==> src/rtl/defs.sv <==
// defs: shared core types.
// op_t encodes the execute-stage operation.
package defs;

  typedef enum logic [3:0] {
    NO_OP,
    ADD,
    SUB,
    SLL,
    SRL,
    SRA,
    LT,
    LTU,
    XOR,
    OR,
    AND,
    EQ,
    NEQ,
    GE,
    GEU
  } op_t;

endpackage

==> src/rtl/alu.sv <==
// alu: execute-stage arithmetic unit with registered result and condition.
// Define ALU_SERIAL_SHIFT_EN for a one-bit-per-cycle shifter with busy.
module alu
  import defs::*;
(
  input  logic               clk,
  input  logic               rst,
  input  logic               in_noop,
  input  op_t                in_op,
  input  logic signed [31:0] in_src1,
  input  logic signed [31:0] in_src2,
  output logic               out_busy,
  output logic               out_noop,
  output logic signed [31:0] out_result,
  output logic               out_cond
);

  logic        [4:0]  shamt;
  logic               bubble;
  logic               is_shift;
  logic signed [31:0] res_c;
  logic               cond_c;

  logic               noop_q, noop_d;
  logic signed [31:0] result_q, result_d;
  logic               cond_q, cond_d;

  assign shamt    = in_src2[4:0];
  assign bubble   = in_noop || (in_op == NO_OP);
  assign is_shift = (in_op == SLL) || (in_op == SRL) || (in_op == SRA);

  // Single-cycle result and condition for the op at the input.
  always_comb begin
    res_c  = '0;
    cond_c = 1'b0;
    case (in_op)
      ADD: res_c = in_src1 + in_src2;
      SUB: res_c = in_src1 - in_src2;
      XOR: res_c = in_src1 ^ in_src2;
      OR:  res_c = in_src1 | in_src2;
      AND: res_c = in_src1 & in_src2;
`ifdef ALU_SERIAL_SHIFT_EN
      SLL, SRL, SRA: res_c = in_src1;
`else
      SLL: res_c = in_src1 << shamt;
      SRL: res_c = in_src1 >> shamt;
      SRA: res_c = in_src1 >>> shamt;
`endif
      LT:  cond_c = in_src1 < in_src2;
      LTU: cond_c = $unsigned(in_src1) < $unsigned(in_src2);
      GE:  cond_c = in_src1 >= in_src2;
      GEU: cond_c = $unsigned(in_src1) >= $unsigned(in_src2);
      EQ:  cond_c = in_src1 == in_src2;
      NEQ: cond_c = in_src1 != in_src2;
      default: ;
    endcase
    res_c = res_c | {31'b0, cond_c};
  end

`ifdef ALU_SERIAL_SHIFT_EN

  typedef enum logic {IDLE, SHIFT} state_t;

  state_t      state_q, state_d;
  logic [31:0] acc_q, acc_d, acc_sh;
  logic [4:0]  cnt_q, cnt_d;
  op_t         sop_q, sop_d;

  // One-bit step of the latched shift.
  always_comb begin
    acc_sh = {acc_q[30:0], 1'b0};
    if (sop_q == SRL)
      acc_sh = {1'b0, acc_q[31:1]};
    else if (sop_q == SRA)
      acc_sh = {acc_q[31], acc_q[31:1]};
  end

  // Accept, start serial shifts, and publish when the count runs out.
  always_comb begin
    state_d  = state_q;
    acc_d    = acc_q;
    cnt_d    = cnt_q;
    sop_d    = sop_q;
    noop_d   = noop_q;
    result_d = result_q;
    cond_d   = cond_q;
    case (state_q)
      IDLE: begin
        if (bubble) begin
          noop_d = 1'b1;
        end else if (is_shift && shamt != 5'd0) begin
          acc_d   = in_src1;
          cnt_d   = shamt;
          sop_d   = in_op;
          noop_d  = 1'b1;
          state_d = SHIFT;
        end else begin
          noop_d   = 1'b0;
          result_d = res_c;
          cond_d   = cond_c;
        end
      end
      SHIFT: begin
        acc_d = acc_sh;
        cnt_d = cnt_q - 5'd1;
        if (cnt_q == 5'd1) begin
          noop_d   = 1'b0;
          result_d = acc_sh;
          cond_d   = 1'b0;
          state_d  = IDLE;
        end
      end
      default: state_d = IDLE;
    endcase
  end

  // Shift engine state; reset drops any in-flight shift.
  always_ff @(posedge clk or posedge rst) begin
    if (rst) begin
      state_q <= IDLE;
      acc_q   <= '0;
      cnt_q   <= '0;
      sop_q   <= NO_OP;
    end else begin
      state_q <= state_d;
      acc_q   <= acc_d;
      cnt_q   <= cnt_d;
      sop_q   <= sop_d;
    end
  end

  assign out_busy = (state_q == SHIFT);

`else

  // Every non-bubble input publishes on the next edge.
  always_comb begin
    noop_d   = 1'b1;
    result_d = result_q;
    cond_d   = cond_q;
    if (!bubble) begin
      noop_d   = 1'b0;
      result_d = res_c;
      cond_d   = cond_c;
    end
  end

  assign out_busy = 1'b0;

`endif

  // Output registers toward memory/writeback.
  always_ff @(posedge clk or posedge rst) begin
    if (rst) begin
      noop_q   <= 1'b1;
      result_q <= '0;
      cond_q   <= 1'b0;
    end else begin
      noop_q   <= noop_d;
      result_q <= result_d;
      cond_q   <= cond_d;
    end
  end

  assign out_noop   = noop_q;
  assign out_result = result_q;
  assign out_cond   = cond_q;

endmodule

==> config.mk <==
export PLATFORM = ihp-sg13g2
export DESIGN_NAME = alu
export DESIGN_NICKNAME = d
export VERILOG_FILES = /design/src/rtl/defs.sv /design/src/rtl/alu.sv
export SDC_FILE = /design/constraint.sdc
export NUM_CORES = 1
export LEC_CHECK = 0
export BUFFER_PORTS_ARGS = -buffer_cell sg13g2_buf_4
export CAP_MARGIN = 20
export CORE_MARGIN = 24
export CORE_UTILIZATION = 30
export CTS_CLUSTER_SIZE = 6
export DETAILED_ROUTE_END_ITERATION = 16
export MAX_ROUTING_LAYER = Metal4
export PLACE_DENSITY_LB_ADDON = 0.25
export SKIP_LAST_GASP = 1
export SYNTH_ARGS = -nofsm -noshare
export SYNTH_HDL_FRONTEND = slang
export SYNTH_SLANG_ARGS = --single-unit
==> constraint.sdc <==
create_clock -name clk -period 2.6 [get_ports clk]
set_clock_uncertainty 0.1 [all_clocks]
set_input_delay 0 -clock clk [delete_from_list [all_inputs] [get_ports clk]]
set_output_delay 0 -clock clk [all_outputs]
set_load 0.02 [all_outputs]
==> results.cfg, run 1 <==
[critical_path]
cp_data_arrival_time_ns = 2.36
reg2reg_setup_slack_ns = 1.86
cp.required_ns = 2.55
critPathKind = input port to register
cp-end-kind = register
cp-start-kind = input port
reg2regPathDepth = 4
crit_fanout = 6
r2r-end = out_result[20]$_DFFE_PP0N_
rr_startpoint = out_result[20]$_DFFE_PP0N_

[sta]
setup_tns_ns = 0
rsz0062_at_grt = false
setup_violations = 0
fin_crit_sh_pct = 92.4
relSlewSlack_pct = 78.3
finalMaxSlewViolations = 0
fmax_ghz = 0.416
fin_crit_ns = 2.40
drv_fanout = 0
max_slew.worst_pin.slew_ns = 0.544
finalHoldViolCount = 0

[power]
swShare_pct = 39.8
combPwrFrac_pct = 53.4
clkPwrFrac_pct = 16.5
intPower_mw = 1.63
leakage_nw = 2480
powerDensity_nw_per_um2 = 141
vdd_drop_max_mv = 10.4
switching_power_mw = 1.08
p_seq_share_pct = 30.0

[clock_tree]
clockRootBuffer = buf_8
numCtsBuffers = 9
worstSkewPairLatency_ns = 0.18
cts-resized-gates = 0
clk_path_buf_depth = 2
path_clk_slew_ns = 0.03
cts_num_sinks = 34
cts_tree = done
cts_htree_levels = 3

[min_path]
hold_path_end = out_result[26]$_DFFE_PP0N_
hold_depth = 5
hp-class = input port to register
min-delay-start = in_src2[25]

[cells_and_area]
layout.nets = 1862
diodes = 0
mostFrequentLayoutCell = nor2_1
drive_above_1_share_pct = 7.30
finalNonFillerCells = 1795
mostFrequentLayoutCells = nor2_1, o21ai_1, buf_1
fin_util_pct = 33.1
area.growth.synth_to_final_pct = 7.54

[floorplanning]
tapCellCount = 0
io_pins = 106
die_area_um2 = 85200
initial_core_util_pct = 30.8
row_count = 63
fp.dieW_um = 292
die_h_um = 292
core-area_um2 = 58100

[drt]
drt_iter0_drc = 1081
wl_metal3_um = 28500
post-route-drc-count = 0
wl_per_cell_um = 34.0
via_per_inst = 6.93
drt-metal2-wl_um = 27900
wl_metal4_um = 4590
drtPass1Iterations = 5
wirelength_um = 61000
vias = 12400
drtAntennaViolNets = 0

[grt]
grt_max_degree = 9
grt_use_total_pct = 12.7
grt_pass1_wl_um = 89500
antenna_found_initial = 0
grt_pass1_vias = 12300
overflow = 0

[place]
dp_hpwl_um = 52800
place.port_buffers = 104
routabilityCongestion = 0.705
dp_cells = 1779

[synthesis]
avgSynthCellArea_um2 = 10.5
ys_types = 37
synth-seq-cells = 34
syn_nets = 1766
synth-seq-area-share_pct = 9.33
synth_area_um2 = 17900
synth_flop_cell = dfrbpq_1
synth_warnings = 1
syn_inst = 1695

[run_status]
status = finished, final reports clean

[flow_run]
max-cap-violations = 0
## metal layers
metal	vias to the layer above	GRT usage [%]	share of wire, %
Metal5	-	-	0
Metal3	589	15.3	47
Metal4	0	0.835	7.5
Metal1	6051	-	-
Metal2	5808	21.1	46
## cell families after synthesis
kind of cell    after synthesis  synth area share [%]
mux                         114                  11.9
xor+xnor                     59                  4.80
simple gates                686                  32.2
flops                        34                  9.33
buf+inv                     295                  12.8
compound gates              506                  28.9
other cells                   1                0.0406
## through the flow
stage	setup WS, ns	hold WS (ns)	area [um^2]	power, mW
5_1_grt	0.0567	0.0432	19200	2.89
6_report	0.197	0.0456	19200	2.72
3_5_place_dp	0.208	0.146	18900	2.25
3_3_place_gp	0.284	0.146	18900	2.24
4_1_cts	0.240	0.0245	19200	2.71
2_1_floorplan	0.609	0.0972	17900	1.79
## synthesized netlist by cell type, types with 3 or more instances
| master | instances | area share (%) |
|---|---|---|
| nor2_1 | 224 | 9.1 |
| buf_4 | 13 | 1.1 |
| or4_1 | 4 | 0.33 |
| nand4_1 | 8 | 0.49 |
| inv_1 | 85 | 2.6 |
| nor3_1 | 42 | 2.1 |
| nor4_1 | 16 | 0.98 |
| nand2b_1 | 72 | 3.7 |
| nand3b_1 | 9 | 0.64 |
| buf_1 | 156 | 6.3 |
| or3_1 | 7 | 0.50 |
| a221oi_1 | 65 | 5.3 |
| a21oi_1 | 159 | 8.1 |
| buf_2 | 31 | 1.6 |
| and2_1 | 23 | 1.2 |
| or2_1 | 22 | 1.1 |
| mux2_1 | 111 | 11 |
| dfrbpq_1 | 34 | 9.3 |
| a21o_1 | 25 | 1.8 |
| nor2b_1 | 54 | 2.7 |
| buf_8 | 9 | 1.2 |
| xnor2_1 | 45 | 3.7 |
| nand3_1 | 33 | 1.7 |
| mux4_1 | 3 | 0.64 |
| xor2_1 | 14 | 1.1 |
| nor3_2 | 3 | 0.27 |
| a22oi_1 | 66 | 4.0 |
| nand2_1 | 155 | 6.3 |
| and3_1 | 8 | 0.57 |
| o21ai_1 | 189 | 9.6 |
## registers in the layout, summed over array words and instances (netlist names)
signal,cells
out_result,32
out_noop,1
out_cond,1
## critical path, stage by stage
cell,delay (ns)
dlygate4sd3_1,0.35
buf_4,0.10
buf_1,0.11
nand2b_1,0.12
nand2_1,0.14
nor4_1,0.28
and2_1,0.23
nand3b_1,0.12
o21ai_1,0.12
nor3_2,0.07
a221oi_1,0.18
nor2_2,0.11
mux2_1,0.14
a221oi_1,0.19
a22oi_1,0.09
## final cells by class
| type | instances | area [um^2] |
|---|---|---|
| clock buffers | 9 | 212 |
| clock inverters | 6 | 32.7 |
| fillers | 4102 | 38900 |
| inverters | 86 | 470 |
| multi-input cells | 1365 | 13900 |
| flip-flops and latches | 34 | 1670 |
| tie cells | 1 | 7.26 |
| repair buffers | 294 | 2920 |
## how the worst max path moves through the flow
stage | from | endpoint | cells after the start | slack, ns
final | in_src2[17] | out_result[31]$_DFFE_PP0N_ | 15 | 0.20
after global routing | in_src2[17] | out_result[31]$_DFFE_PP0N_ | 15 | 0.06
after CTS | in_src2[17] | out_result[31]$_DFFE_PP0N_ | 15 | 0.24
after global placement | in_src1[4] | out_result[29]$_DFFE_PP0N_ | 15 | 0.28
after detailed placement | in_src1[4] | out_result[29]$_DFFE_PP0N_ | 15 | 0.21
after floorplan | in_src1[4] | out_result[31]$_DFFE_PP0N_ | 14 | 0.61
## timing repair
action / CTS / global route
hold endpoints to repair: 1 / 0
setup buffers: 0 / 0
hold buffers: 1 / 0
## power by group through the flow
stage | Combinational, mW | Sequential (mW) | Clock (mW)
detailed placement | 1.43 | 0.823 | 0
finish | 1.45 | 0.816 | 0.448
CTS | 1.43 | 0.818 | 0.456
floorplan | 0.933 | 0.858 | 0
global placement | 1.42 | 0.823 | 0
global route | 1.58 | 0.823 | 0.483
Power figures use the tool's default switching activity.
==> run 2, diff against run 1 <==
ABC_CLOCK_PERIOD_IN_PS = 2350   (was default)
BUFFER_PORTS_ARGS = default   (was -buffer_cell sg13g2_buf_4)
DONT_BUFFER_PORTS = 1   (was default)
clock period = 2.35 ns   (was 2.6 ns; I/O delays follow)
==> results.cfg, run 2 (same netlist as run 1, synthesis figures left out) <==
[power]
intPower_mw = 1.66
vdd_drop_max_mv = 4.62
switching_power_mw = 0.984
swShare_pct = 37.2
p_seq_share_pct = 36.4
leakage_nw = 2590
combPwrFrac_pct = 44.5
clkPwrFrac_pct = 19.1
powerDensity_nw_per_um2 = 156

[grt]
grt_use_total_pct = 12.2
grt_pass1_vias = 11400
grt_pass1_wl_um = 86000
grt_max_degree = 99
antenna_found_initial = 0
overflow = 0

[floorplanning]
die_area_um2 = 85200
tapCellCount = 0
fp.dieW_um = 292
io_pins = 106
initial_core_util_pct = 30.8
core-area_um2 = 58100
die_h_um = 292
row_count = 63

[clock_tree]
cts-resized-gates = 0
path_clk_slew_ns = 0.03
clockRootBuffer = buf_8
worstSkewPairLatency_ns = 0.18
numCtsBuffers = 9
cts_num_sinks = 34
cts_setup_buffers = 0
cts_hold_buf = 13
clk_path_buf_depth = 2
cts_htree_levels = 3
cts_tree = done

[sta]
whs_ns = -0.0248
fin_crit_ns = 2.09
relSlewSlack_pct = 83.6
setup_violations = 0
setup_tns_ns = 0
max_slew.worst_pin.slew_ns = 0.411
finalMaxSlewViolations = 0
fin_crit_sh_pct = 88.9
drv_fanout = 0
fmax_ghz = 0.479
rsz0062_at_grt = false
finalHoldViolCount = 2

[critical_path]
r2r-end = out_result[20]$_DFFE_PP0N_
cp-start-kind = input port
reg2reg_setup_slack_ns = 1.51
cp_data_arrival_time_ns = 2.04
crit_fanout = 61
cpMaxStageDelayCell = or4_1
cp.buffers_inverters = 1
critPathKind = input port to register
rr_startpoint = out_result[20]$_DFFE_PP0N_
crit_family = simple AND/OR/NAND/NOR gates
crit_chain = nor2b_2, a221oi_1, nor3_1, a21oi_1, buf_1, or4_1, and4_1, nor3_2, a221oi_1, nor2_2, mux2_1, a221oi_1, a22oi_1
slowest_delay_ns = 0.30
cp.required_ns = 2.30
cp-end-kind = register
cp_common_cell = a221oi_1
reg2regPathDepth = 4

[place]
routabilityCongestion = 0.670
place.port_buffers = 0
dp_cells = 1551
postPlaceCellArea_um2 = 16500
dp_hpwl_um = 47900

[min_path]
hold_path_end = out_result[5]$_DFFE_PP0N_
hp-class = input port to register
hold_depth = 2
min-delay-start = in_src2[4]

[cells_and_area]
mostFrequentLayoutCells = nor2_1, o21ai_1, a21oi_1
layout.nets = 1647
mostFrequentLayoutCell = nor2_1
finalNonFillerCells = 1580
largest_reg_flops = 32
drive_above_1_share_pct = 1.58
diodes = 0
final_cell_area_um2 = 17000
area.growth.synth_to_final_pct = -4.79

[run_status]
violations = hold timing
status = finished, violations left

[drt]
via_per_inst = 7.47
drtPass1Iterations = 5
post-route-drc-count = 0
wl_per_cell_um = 37.6
wl_metal3_um = 27700
wl_metal4_um = 3460
wirelength_um = 59400
drtAntennaViolNets = 0
vias = 11800
drt_iter0_drc = 1056
drt-metal2-wl_um = 28300

[flow_run]
max-cap-violations = 0
## run 2: worst max-delay path by stage
stage | startpoint | end | slack, ns | cells after the start
floorplan | in_src1[4] | out_result[31]$_DFFE_PP0N_ | 0.36 | 14
global placement | in_src2[0] | out_result[31]$_DFFE_PP0N_ | 0.09 | 12
detailed placement | in_src2[0] | out_result[31]$_DFFE_PP0N_ | 0.007 | 12
CTS | in_src2[0] | out_result[31]$_DFFE_PP0N_ | 0.20 | 12
global route | in_src2[0] | out_result[31]$_DFFE_PP0N_ | 0.01 | 13
finish | in_src2[0] | out_result[31]$_DFFE_PP0N_ | 0.26 | 13
## run 2: worst reg2reg max path, delay by kind of cell (launching register included)
| family | cells | stage delay (ns) |
|---|---|---|
| DFF | 1 | 0.25 |
| and+or+nand+nor | 4 | 0.38 |
## run 2: per-layer routing
layer,GRT usage (%),vias up,share of wire [%]
Metal3,14.6,497,47
Metal2,21.0,5690,48
Metal4,0.337,0,5.8
Metal5,-,-,0
Metal1,-,5611,-
## run 2: per-stage QoR
stage               power, mW  worst slack [ns]  util (%)  hold WS (ns)
floorplan                1.98             0.359         -        0.0972
global placement         2.10            0.0851      28.5        0.0800
detailed placement       2.11           0.00716      28.5        0.0847
CTS                      2.63             0.200      29.3       0.00207
global route             2.80            0.0137      29.3       0.00338
finish                   2.65             0.260      29.3       -0.0248
## run 2: area by class of cell
cell class	count	area (um^2)
fill	4194	41100
multi-input combinational	1365	13900
sequential	34	1670
timing repair buffer	79	715
inverter	86	470
clock buffer	9	212
clock inverter	6	32.7
tie	1	7.26
## run 2: power groups by stage
| stage | clock network, mW | registers, mW | logic (mW) |
|---|---|---|---|
| 3_3_place_gp | 0 | 0.975 | 1.13 |
| 4_1_cts | 0.510 | 0.970 | 1.15 |
| 2_1_floorplan | 0 | 0.949 | 1.03 |
| 6_report | 0.506 | 0.963 | 1.18 |
| 5_1_grt | 0.538 | 0.976 | 1.29 |
| 3_5_place_dp | 0 | 0.976 | 1.13 |
==> run 3, diff against run 2 <==
ABC_CLOCK_PERIOD_IN_PS = 2300   (was 2350)
clock period = 2.3 ns   (was 2.35 ns; I/O delays follow)
==> results.cfg, run 3 (same netlist as run 1, synthesis figures left out) <==
[run_status]
status = finished, violations left
violations = hold timing

[sta]
rsz0062_at_grt = false
drv_fanout = 0
finalHoldViolCount = 3
relSlewSlack_pct = 84.2
setup_tns_ns = 0
setup_violations = 0
finalWorstSetupSlack_ns = 0.193
fmax_ghz = 0.475
whs_ns = -0.0555
fin_crit_ns = 2.11
max_slew.worst_pin.slew_ns = 0.396
fin_crit_sh_pct = 91.6
finalMaxSlewViolations = 0

[drt]
wl_per_cell_um = 37.4
vias = 11800
via_per_inst = 7.46
wl_metal3_um = 27400
wirelength_um = 59200
route.top_layer_used = Metal4
drt-metal2-wl_um = 27900
wl_metal4_um = 4000
post-route-drc-count = 0
drt_iter0_drc = 1115
drtPass1Iterations = 6
drtAntennaViolNets = 0

[cells_and_area]
layout.nets = 1652
diodes = 0
area.growth.synth_to_final_pct = -4.61
finalNonFillerCells = 1585
largest_reg_flops = 32
mostFrequentLayoutCells = nor2_1, o21ai_1, a21oi_1
drive_above_1_share_pct = 1.58
mostFrequentLayoutCell = nor2_1

[floorplanning]
die_area_um2 = 85200
tapCellCount = 0
fp.dieW_um = 292
io_pins = 106
core-area_um2 = 58100
die_h_um = 292
initial_core_util_pct = 30.8
row_count = 63

[critical_path]
crit_fanout = 61
reg2regPathDepth = 5
cp.required_ns = 2.25
cp-start-kind = input port
cp_data_arrival_time_ns = 2.05
crit_chain = nor2b_2, a221oi_1, nor4_1, nor4_2, nor4_2, o21ai_1, nor3_2, a221oi_1, nor2_2, mux2_1, a221oi_1, a22oi_1
slowest_delay_ns = 0.37
cp.buffers_inverters = 0
cpMaxStageDelayCell = nor4_2
critPathKind = input port to register
cp_num_cells = 12
cp-end-kind = register
cp_common_cell = a221oi_1
crit_family = simple AND/OR/NAND/NOR gates

[grt]
grt_use_total_pct = 12.1
grt_max_degree = 99
grt_pass1_vias = 11300
grt_pass1_wl_um = 85400
antenna_found_initial = 0
overflow = 0

[clock_tree]
path_clk_slew_ns = 0.03
numCtsBuffers = 9
clockRootBuffer = buf_8
cts-resized-gates = 0
clk_path_buf_depth = 2
worstSkewPairLatency_ns = 0.17
cts_tree = done
cts_num_sinks = 34
cts_htree_levels = 3

[place]
pre_cts_ws_ns = -0.0460
routabilityCongestion = 0.672
dp_cells = 1555
dp_hpwl_um = 47700
place.port_buffers = 0

[power]
leakage_nw = 2590
powerDensity_nw_per_um2 = 159
vdd_drop_max_mv = 8.40
fin_total_pwr_mw = 2.71

[flow_run]
max-cap-violations = 0

[min_path]
hp-class = input port to register
hold_depth = 2
## run 3: changes by cell type in the layout (fill, tap and decap cells not counted)
cell	change
buf_1	+5
buf_4	-1
buf_2	+1
## run 3: through the flow
step / area [um^2] / utilization, %
after floorplan: 17900 / -
final: 17000 / 29.3
after detailed placement: 16600 / 28.5
after global placement: 16600 / 28.5
after CTS: 17000 / 29.3
after global routing: 17000 / 29.3
## run 3: where the power goes
group / switching [mW] / internal [mW] / total, mW
sequential: 0.0887 / 0.894 / 0.983
clock: 0.219 / 0.296 / 0.517
combinational: 0.696 / 0.510 / 1.21
## run 3: repair_timing
item,4_1_cts,5_1_grt
setup endpoints to repair,0,7
hold buffers,14,0
endpoints found under the hold margin,14,0
setup buffers,0,1
## run 3: worst reg2reg max path, stage delays in order, from the launching register on
cell and delay, ns:
dfrbpq_1 0.24, nand2b_1 0.12, nand2_1 0.08, nor2b_1 0.08, a22oi_1 0.07, nand2b_1 0.05
## run 3: area by class of cell
class                      count  area, um^2
clock buffer                   9         212
clock inverter                 6        32.7
fill                        4177       41000
inverter                      86         470
multi-input combinational   1365       13900
sequential                    34        1670
tie                            1        7.26
timing repair buffer          84         746
## run 3: final timing paths
path	slack [ns]	to	startpoint
worst max-delay path	0.19	out_result[31]$_DFFE_PP0N_	in_src2[0]
worst min-delay path	-0.06	out_result[5]$_DFFE_PP0N_	in_src2[4]
worst max register to register	1.44	out_result[20]$_DFFE_PP0N_	out_result[20]$_DFFE_PP0N_
worst min register to register	0.25	out_result[2]$_DFFE_PP0N_	out_result[2]$_DFFE_PP0N_
max in group asynchronous	1.14	out_result[22]$_DFFE_PP0N_	rst
min in group asynchronous	0.37	out_result[3]$_DFFE_PP0N_	rst
## run 3: layer usage
layer | vias to the layer above | global-route usage (%)
Metal3 | 555 | 14.4
Metal2 | 5646 | 21.1
Metal4 | 0 | 0.367
Metal5 | - | -
Metal1 | 5626 | -
